===== config.mk =====
export PLATFORM = ihp-sg13g2
export DESIGN_NAME = mux_scan_ctrl
export DESIGN_NICKNAME = d
export VERILOG_FILES = /design/src/rtl/mux_scan_ctrl.sv
export SDC_FILE = /design/constraint.sdc
export NUM_CORES = 1
export LEC_CHECK = 0
export BUFFER_PORTS_ARGS = -buffer_cell sg13g2_buf_2
export CORE_AREA = 17 17 80 83
export CTS_CLUSTER_DIAMETER = 40
export DETAILED_ROUTE_END_ITERATION = 12
export DIE_AREA = 0 0 97 100
export PLACE_DENSITY = 0.57
export SLEW_MARGIN = 30
export SYNTH_ARGS = -nofsm -noshare
export SYNTH_HDL_FRONTEND = slang
export SYNTH_SLANG_ARGS = --single-unit
export TNS_END_PERCENT = 1

===== constraint.sdc =====
create_clock -name clk -period 0.8 [get_ports clk]
set_input_delay 0.08 -clock clk [delete_from_list [all_inputs] [get_ports clk]]
set_output_delay 0.08 -clock clk [all_outputs]
set_load 0.05 [all_outputs]

===== src/rtl/mux_scan_ctrl.sv =====
// mux_scan_ctrl: loads a byte, steps an external 8:1 mux select through it and
// serialises the mux output Y into a registered bit stream with hold and done.
module mux_scan_ctrl #(
  parameter bit MSB_FIRST = 1'b0
) (
  input  logic       clk,
  input  logic       rst_n,
  input  logic       start,
  input  logic [7:0] din,
  input  logic       hold,
  output logic [7:0] d_out,
  output logic [2:0] sel,
  input  logic       y_in,
  output logic       ser_out,
  output logic       ser_valid,
  output logic       busy,
  output logic       done
);
  typedef enum logic {IDLE, SHIFT} state_t;
  localparam logic [2:0] SEL_START = MSB_FIRST ? 3'd7 : 3'd0;
  localparam logic [2:0] SEL_STEP  = MSB_FIRST ? 3'd7 : 3'd1;
  state_t     state_q, state_d;
  logic [7:0] d_out_q, d_out_d;
  logic [2:0] sel_q, sel_d, cnt_q, cnt_d;
  logic       ser_out_q, ser_out_d, ser_valid_q, ser_valid_d, done_q, done_d;
  logic       load, step, last;
  always_ff @(posedge clk or negedge rst_n) begin
    if (!rst_n) begin
      state_q     <= IDLE;
      d_out_q     <= '0;
      sel_q       <= '0;
      cnt_q       <= '0;
      ser_out_q   <= 1'b0;
      ser_valid_q <= 1'b0;
      done_q      <= 1'b0;
    end else begin
      state_q     <= state_d;
      d_out_q     <= d_out_d;
      sel_q       <= sel_d;
      cnt_q       <= cnt_d;
      ser_out_q   <= ser_out_d;
      ser_valid_q <= ser_valid_d;
      done_q      <= done_d;
    end
  end
  always_comb begin
    load    = (state_q == IDLE) && start;
    step    = (state_q == SHIFT) && !hold;
    last    = step && (cnt_q == 3'd7);
    state_d = (state_q == IDLE) ? (start ? SHIFT : IDLE) : (last ? IDLE : SHIFT);
  end
  // stepping by 7 is a decrement modulo 8; the 8th step wraps sel back to its start
  always_comb begin
    d_out_d     = load ? din : d_out_q;
    sel_d       = load ? SEL_START : (step ? sel_q + SEL_STEP : sel_q);
    cnt_d       = load ? 3'd0 : (step ? cnt_q + 3'd1 : cnt_q);
    ser_out_d   = step ? y_in : ser_out_q;
    ser_valid_d = step;
    done_d      = last;
  end
  assign d_out     = d_out_q;
  assign sel       = sel_q;
  assign ser_out   = ser_out_q;
  assign ser_valid = ser_valid_q;
  assign busy      = (state_q == SHIFT);
  assign done      = done_q;
endmodule


===== ihp-sg13g2_excerpts/config.mk =====
# Some lines of ihp-sg13g2/config.mk
# The design's config.mk overrides what is set with ?=.
export DONT_USE_CELLS += \
sg13g2_lgcp_1 \
sg13g2_sighold \
sg13g2_slgcp_1 \
sg13g2_dfrbp_2
export IO_PLACER_V ?= Metal2
export IO_PLACER_H ?= Metal3
export MIN_ROUTING_LAYER    ?= Metal2
export MAX_ROUTING_LAYER    ?= Metal5

===== ihp-sg13g2_excerpts/tech.lef =====
# Some lines of ihp-sg13g2/lef/sg13g2_tech.lef
LAYER Metal1
  TYPE ROUTING ;
  DIRECTION HORIZONTAL ;
  PITCH 0.42 ;
  WIDTH 0.16 ;
END Metal1
LAYER Metal2
  TYPE ROUTING ;
  DIRECTION VERTICAL ;
  PITCH 0.48 ;
  WIDTH 0.20 ;
END Metal2
LAYER Metal3
  TYPE ROUTING ;
  DIRECTION HORIZONTAL ;
  PITCH 0.42 ;
  WIDTH 0.20 ;
END Metal3
LAYER Metal4
  TYPE ROUTING ;
  DIRECTION VERTICAL ;
  PITCH 0.48 ;
  WIDTH 0.20 ;
END Metal4
LAYER Metal5
  TYPE ROUTING ;
  DIRECTION HORIZONTAL ;
  PITCH 0.42 ;
  WIDTH 0.20 ;
END Metal5
# Some lines of ihp-sg13g2/lef/sg13g2_stdcell.lef
SITE CoreSite
  CLASS CORE ;
  SIZE 0.48 BY 3.78 ;
END CoreSite

===== ihp-sg13g2_excerpts/setRC.tcl =====
# Some lines of ihp-sg13g2/setRC.tcl
# Resistance in kohm and capacitance in pF, per um of wire. Final timing uses extracted values instead.
set_layer_rc -layer Metal2 -resistance 2.53519E-03 -capacitance 1.69121E-04
set_layer_rc -layer Metal3 -resistance 1.54329E-03 -capacitance 1.82832E-04
set_layer_rc -layer Metal4 -resistance 6.31424E-04 -capacitance 1.66454E-04
set_layer_rc -layer Metal5 -resistance 6.84051E-04 -capacitance 8.57431E-05
set_wire_rc -signal -resistance 2.07259E-03 -capacitance 1.73072E-04
set_wire_rc -clock -resistance 2.48603E-03 -capacitance 1.44812E-04

===== ihp-sg13g2_excerpts/cells.lib =====
/* Parts of the Liberty data used for synthesis and timing (excerpt, values as in the source).
   Cells: for some kinds of gate, the type with the most instances after synthesis. It also covers
   part of the worst setup path after layout. Delay tables are given for some arcs of that path, cut
   to the rows and columns near its slews and loads. Where several tables fit an arc's edges, the
   slowest sets its delay; tables that set no delay on this path are left out. The other tables are
   samples, cut to their first index points. Everything else is left out. */
/* ihp-sg13g2/lib/sg13g2_stdcell_typ_1p20V_25C.lib */
library (sg13g2_stdcell_typ_1p20V_25C) {
  delay_model : table_lookup;
  capacitive_load_unit (1,pf);
  leakage_power_unit : "1pW";
  time_unit : "1ns";
  voltage_unit : "1V";
  input_threshold_pct_fall : 50;
  input_threshold_pct_rise : 50;
  nom_temperature : 25;
  nom_voltage : 1.2;
  output_threshold_pct_fall : 50;
  output_threshold_pct_rise : 50;
  slew_lower_threshold_pct_fall : 20;
  slew_lower_threshold_pct_rise : 20;
  slew_upper_threshold_pct_fall : 80;
  slew_upper_threshold_pct_rise : 80;
  operating_conditions (sg13g2_stdcell_typ_1p20V_25C) {
    process : 1;
    temperature : 25;
    voltage : 1.2;
  }
  lu_table_template (TIMING_DELAY_7x7ds1) {
    variable_1 : input_net_transition;
    variable_2 : total_output_net_capacitance;
  }
  power_lut_template (passive_POWER_7x1ds1) {
    variable_1 : input_transition_time;
  }
  cell (sg13g2_dfrbpq_1) {
    area : 48.9888;
    cell_leakage_power : 510.516;
    pin (Q) {
      direction : "output";
      function : "IQ";
    }
    pin (CLK) {
      direction : "input";
      capacitance : 0.00276968;
      internal_power () {
        rise_power (passive_POWER_7x1ds1) {
          index_1 ("0.0186, 0.0966");
          values ( \
            "0.0110468, 0.0106605" \
          );
        }
      }
    }
    pin (D) {
      direction : "input";
      capacitance : 0.00141962;
    }
    pin (RESET_B) {
      direction : "input";
      capacitance : 0.00508666;
    }
    ff (IQ,IQN) {
      clear : "RESET_B'";
      clocked_on : "CLK";
      next_state : "D";
    }
  }
  cell (sg13g2_dfrbpq_2) {
    area : 50.8032;
    pin (Q) {
      direction : "output";
      function : "IQ";
      timing () {
        related_pin : "CLK";
        timing_sense : non_unate;
        timing_type : rising_edge;
        cell_fall (TIMING_DELAY_7x7ds1) {
          index_1 ("0.0186, 0.0966");
          index_2 ("0.001, 0.0468, 0.078");
          values ( \
            "0.166796, 0.229169, 0.264228", \
            "0.204373, 0.266674, 0.301771" \
          );
        }
      }
    }
    pin (CLK) {
      direction : "input";
      capacitance : 0.00277906;
    }
    pin (D) {
      direction : "input";
      capacitance : 0.00142328;
    }
    pin (RESET_B) {
      direction : "input";
      capacitance : 0.00513072;
    }
    ff (IQ,IQN) {
      clear : "RESET_B'";
      clocked_on : "CLK";
      next_state : "D";
    }
  }
  cell (sg13g2_inv_8) {
    area : 18.144;
    pin (Y) {
      direction : "output";
      function : "!(A)";
      timing () {
        related_pin : "A";
        timing_sense : negative_unate;
        timing_type : combinational;
        cell_rise (TIMING_DELAY_7x7ds1) {
          index_1 ("0.0186, 0.0966");
          index_2 ("0.001, 0.1872, 0.312");
          values ( \
            "0.0163317, 0.0846279, 0.12808", \
            "0.0300496, 0.127015, 0.172225" \
          );
        }
      }
    }
    pin (A) {
      direction : "input";
      capacitance : 0.0224507;
    }
  }
  cell (sg13g2_mux2_1) {
    area : 18.144;
    cell_leakage_power : 246.339;
    pin (X) {
      direction : "output";
      function : "(!S*A0)+(S*A1)";
      timing () {
        related_pin : "S";
        timing_sense : negative_unate;
        timing_type : combinational;
        when : "(A0 * !A1)";
        cell_rise (TIMING_DELAY_7x7ds1) {
          index_1 ("0.0966, 0.174, 0.3294");
          index_2 ("0.001, 0.0234, 0.039");
          values ( \
            "0.148863, 0.218209, 0.261906", \
            "0.169573, 0.238893, 0.282511", \
            "0.198968, 0.268352, 0.312032" \
          );
        }
      }
    }
    pin (A0) {
      direction : "input";
      capacitance : 0.00278055;
    }
    pin (A1) {
      direction : "input";
      capacitance : 0.00288461;
    }
    pin (S) {
      direction : "input";
      capacitance : 0.00505031;
    }
  }
  cell (sg13g2_nand2_2) {
    area : 10.8864;
    pin (Y) {
      direction : "output";
      function : "!(A*B)";
      timing () {
        related_pin : "A";
        timing_sense : negative_unate;
        timing_type : combinational;
        cell_fall (TIMING_DELAY_7x7ds1) {
          index_1 ("0.0186, 0.0966");
          index_2 ("0.001, 0.0468, 0.078");
          values ( \
            "0.027759, 0.128487, 0.194985", \
            "0.0486642, 0.169885, 0.237191" \
          );
        }
      }
    }
    pin (A) {
      direction : "input";
      capacitance : 0.00559162;
    }
    pin (B) {
      direction : "input";
      capacitance : 0.00571313;
    }
  }
  cell (sg13g2_o21ai_1) {
    area : 9.072;
    cell_leakage_power : 126.64;
    pin (Y) {
      direction : "output";
      function : "!((A1+A2)*B1)";
    }
    pin (A1) {
      direction : "input";
      capacitance : 0.00337155;
    }
    pin (A2) {
      direction : "input";
      capacitance : 0.0033406;
    }
    pin (B1) {
      direction : "input";
      capacitance : 0.00320963;
    }
  }
  cell (sg13g2_xnor2_1) {
    area : 14.5152;
    cell_leakage_power : 194.767;
    pin (Y) {
      direction : "output";
      function : "!(A^B)";
    }
    pin (A) {
      direction : "input";
      capacitance : 0.00562179;
    }
    pin (B) {
      direction : "input";
      capacitance : 0.00508831;
    }
  }
}

# After elaboration in Yosys (flattened, before gate mapping)
# Index checks and enable logic that the tools add are counted.
[word_totals]
in_bits = 13
register_bits = 18
word_cells = 23
output_inout_bits = 15
[op_classes]
eq_ne = 1
reduce_logical = 5
mux = 7
bitwise = 1
add_sub_neg = 2
[op_table]
columns = ["op", "count"]
rows = [
  ["two-way mux 3 bit", 4],
  ["adder 3 x 1 -> 3 bit (second input constant)", 2],
  ["== test 3 bit (second input constant)", 1],
  ["logical AND 1 bit", 3],
  ["two-way mux 1 bit", 3],
  ["nonzero test 2 bit", 1],
  ["logical NOT 1 bit", 1],
  ["inverter 1 bit", 1],
]

# Longest topological paths before layout
[logic_depth]
depth_word = 5
mapped_depth = 3
depth_no_buf = 3

# Worst setup path after synthesis
# Ideal clock, no wire load.
[synth_timing]
path_kind = "reg-to-reg"
startpoint = "reg state_q (netlist: busy)"
endpoint = "reg d_out_q[0] (netlist: d_out[0])"
setup_time_ns = 0.123
slack_ns = -0.049
stages_incl_launch_ff = 4
arrival_ns = 0.726
required_ns = 0.677
n_path_buf = 0
synth_period_minus_slack_ns = 0.849
cell_sequence = "dfrbpq_1 > inv_8 > nand2_2 > mux2_1"
[synth_via]
elab_chain_len = 2
[synth_lines]
columns = ["item", "line", "rtl"]
rows = [
  ["start, declared", "22", "state_t state_q, state_d;"],
  ["start signal, assigned", "37", "state_q <= state_d;"],
  ["inverter 1 bit", "-", ""],
  ["logical AND 1 bit", "47", "load = (state_q == IDLE) && start;"],
  ["end signal, assigned", "38", "d_out_q <= d_out_d;"],
  ["end, declared", "23", "logic [7:0] d_out_q, d_out_d;"],
]
# No other way between the ends.
# A chain may end at the register's enable or synchronous reset.

# Worst setup path in the final report
[layout_timing]
startpoint = "reg state_q (netlist: busy)"
endpoint = "reg d_out_q[5] (netlist: d_out[5])"
# Same word-level chain as after synthesis.

# Use of the excerpt's cells after synthesis
[synth_cells_by_type]
columns = ["lib_cell", "count", "area_um2"]
rows = [
  ["dfrbpq_1", 18, 881.8],
  ["mux2_1", 9, 163.3],
  ["xnor2_1", 5, 72.6],
  ["o21ai_1", 4, 36.3],
  ["inv_8", 1, 18.1],
  ["nand2_2", 1, 10.9],
  ["types not in the excerpt (9)", 18, 166.8],
  ["total", 56, 1349.8],
]

# Cell delays on the worst setup path of the routed design
# Extracted parasitics: loads include the wires, and delays are computed at the effective capacitance, not at the whole load.
[layout_launch]
path_kind = "reg-to-reg"
launch_clock_arrival_ns = 0.1815
[layout_path_arcs]
columns = ["lib_cell", "pins", "edge_in_out", "input_wire_delay_ns", "input_slew_ns", "load_cap_pF", "cell_delay_ns", "t_out_ns"]
rows = [
  ["dfrbpq_2", "CLK -> Q", "rise -> fall", 0.0000, 0.0573, 0.0407, 0.2393, 0.4207],
  ["inv_8", "A -> Y", "fall -> rise", 0.0003, 0.0749, 0.0363, 0.0430, 0.4641],
  ["nand2_2", "A -> Y", "rise -> fall", 0.0002, 0.0342, 0.0550, 0.1535, 0.6178],
  ["mux2_1", "S -> X", "fall -> rise", 0.0010, 0.1692, 0.0028, 0.1737, 0.7925],
]
[layout_path_end]
arrival_ns = 0.7925
required_ns = 0.8667
slack_ns = 0.0742

==> metrics <==
CP cell instances=inv_8 > nand2_2 > mux2_1; Compound-Gate Fraction of Synth Area=under 10%; Post-Layout Cell Count=93; post-synthesis register bit count=18; Placer Congestion=0.474; Cell Pwr Density=2080 nW/um^2; main combinational cell family by area after synthesis=multiplexers; fin worst setup slack=74.2 ps; post-synthesis simple-gate area fraction=a little under a tenth; Synth area leader=dfrbpq_1; Total GRT Usage=3.77%; CTS Buf Count=5; hold slack=between 80 and 90 ps; Hold Path Depth=2; Yosys top cell area share=65.3%; tap cells=0; relative slew slack=93.2%; Area Overhead vs Synth=24.3%; Multi-input gate area=around 430 um^2; top cells by count, synth=18 x dfrbpq_1, 9 x mux2_1, 5 x xnor2_1; Placed Area=1610 um^2; CTS tree=done; Clock transition at path regs=60 ps; Avg WL per Cell=25.0 um; RR Startpoint=busy$_DFF_PN0_; ratio of cells with drive above 1 in the final layout=between 40% and 50%; Starting Density=35.8%; pre-CTS WS=approximately 79 ps; FF-to-FF setup slack=70 ps; startpoint types=flip-flop; leakage=141 nW; CP max stage delay=roughly 240 ps; Buf/Inv on CP=1; Routed Antenna Nets=0; I/O Buffers=27; initial antenna violation count=0; clk buf depth=2; post-route DRC violation count=0; Tmin final=726 ps; Max Cap Viol=0; drt via density=5.51; post-synthesis sequential area ratio=65.3%; vias in the first global route=between 500 and 600; # fillers=~220; Final HPWL DP=1800 um; GRT overflow=0; Ports=28; H-tree depth=2; crit path DAT=790 ps; drt first pass iters=4; slowest cell on the critical path=dfrbpq_2; Max VDD drop=8870 uV; Hold Path End=d_out[7]$_DFFE_PN0P_; period utilisation layout=90.7%; DR iter-0 viols=16; most frequent cell after synthesis=dfrbpq_1; post-route setup TNS=0 ps; Worst path top cell family by delay=flip-flops; Fmax=1.38 GHz; root buf cell=buf_2; Setup crit end kind=flip-flop; status=finished clean; Design Area, Final=1680 um^2; clk sinks=18; Synth Instances=56; synth warn=1; Hold Path Origin=din[7]; die area=roughly 9700 um^2; WP data required=870 ps; Die H=100 um; Final Setup Violations=0; Most used DFF post-synth=dfrbpq_1; first-pass GRT wire length=3720 um; PostCTS Resize Cnt=0; FF/Latch Area=884 um^2; die width=97 um; Synthesized Nets=69; fin util=approximately 44%; largest net degree at the start of global routing=9; synthesized area=1350 um^2; diode count=0; max-slew violation count=0; final wirelength=2330 um; Hold Buf Count CTS=0; measured slew at the worst slew-check pin=169 ps; r2r worst-path depth=3; post-CTS setup buffer count=0; Hold Vio Cnt, Final=0; dominant cells by area after synthesis=dfrbpq_1 65%, mux2_1 12%, xnor2_1 5.4%; overall power=3.49 mW; Placed Cells=85; max-fanout violation count=0; Mean Syn Cell Area=between 20 and 25 um^2; Core Box Area=3770 um^2; RSZ-0062 raised after global routing=false; worst skew pair latency=~190 ps; # rows=16; R2R Path End=d_out[5]$_DFFE_PN0P_; clock skew=~6.3 ps; Worst Hold Class=input port to flip-flop; WS Path Type=flip-flop to flip-flop; Max FO, Critical Path=8; library cells used by synthesis=15; post-layout net count=~110; XOR/XNOR Fraction of Synth Area=6.45%; proportion of synthesized area in mux cells=12.1%; Vias=around 510
routing by layer:
metal	vias to the layer above	routed length, um	global-route usage (%)
Metal1	276	-	-
Metal2	233	1030	8.20
Metal3	3	1280	6.99
Metal4	0	15	0
Metal5	-	0	0
worst max path at each step:
stage          slack [ps]                 start  cells after the start                    to
2_1_floorplan           3    sel[0]$_DFFE_PN0P_                      3    sel[2]$_DFFE_PN0P_
4_1_cts                50        busy$_DFF_PN0_                      3  d_out[0]$_DFFE_PN0P_
3_5_place_dp           80        busy$_DFF_PN0_                      3  d_out[0]$_DFFE_PN0P_
5_1_grt                10  cnt_q[0]$_DFFE_PN0P_                      3  cnt_q[2]$_DFFE_PN0P_
6_report               70        busy$_DFF_PN0_                      3  d_out[5]$_DFFE_PN0P_
3_3_place_gp          110        busy$_DFF_PN0_                      3  d_out[3]$_DFFE_PN0P_
registers in the layout, indices dropped and copies added, names as in the netlist:
signal     cells
done           1
busy           1
ser_out        1
d_out          8
ser_valid      1
cnt_q          3
sel            3
cells in the final DEF, fill, tap and decap left out:
| cell type | instances |
|---|---|
| o21ai_1 | 4 |
| mux2_1 | 9 |
| dfrbpq_2 | 1 |
| nor2_1 | 2 |
| buf_2 | 34 |
| xnor2_1 | 5 |
| a22oi_1 | 2 |
| nor2_2 | 1 |
| inv_8 | 1 |
| buf_1 | 1 |
| inv_1 | 5 |
| nor2b_1 | 2 |
| nor3_2 | 1 |
| nand2_2 | 1 |
| nand2_1 | 4 |
| xor2_1 | 1 |
| nand3b_1 | 2 |
| dfrbpq_1 | 17 |
cells by family after synthesis:
family                 count (synthesis)
AO/OA/AOI/OAI                          6
XOR/XNOR                               6
buffers and inverters                  4
flip-flops                            18
multiplexers                           9
AND/OR/NAND/NOR                       13
final cells by class:
type                       count  area share [%]
sequential                    18            52.6
clock buffer                   6            3.14
timing repair buffer          29            15.7
multi-input combinational     34            25.8
clock inverter                 2           0.649
inverter                       4            2.05
report_power, final:
part	total [mW]	switching [mW]	internal [mW]
logic	1.23	0.771	0.455
registers	1.92	0.166	1.75
clock network	0.351	0.205	0.146
Power figures use the tool's default switching activity.
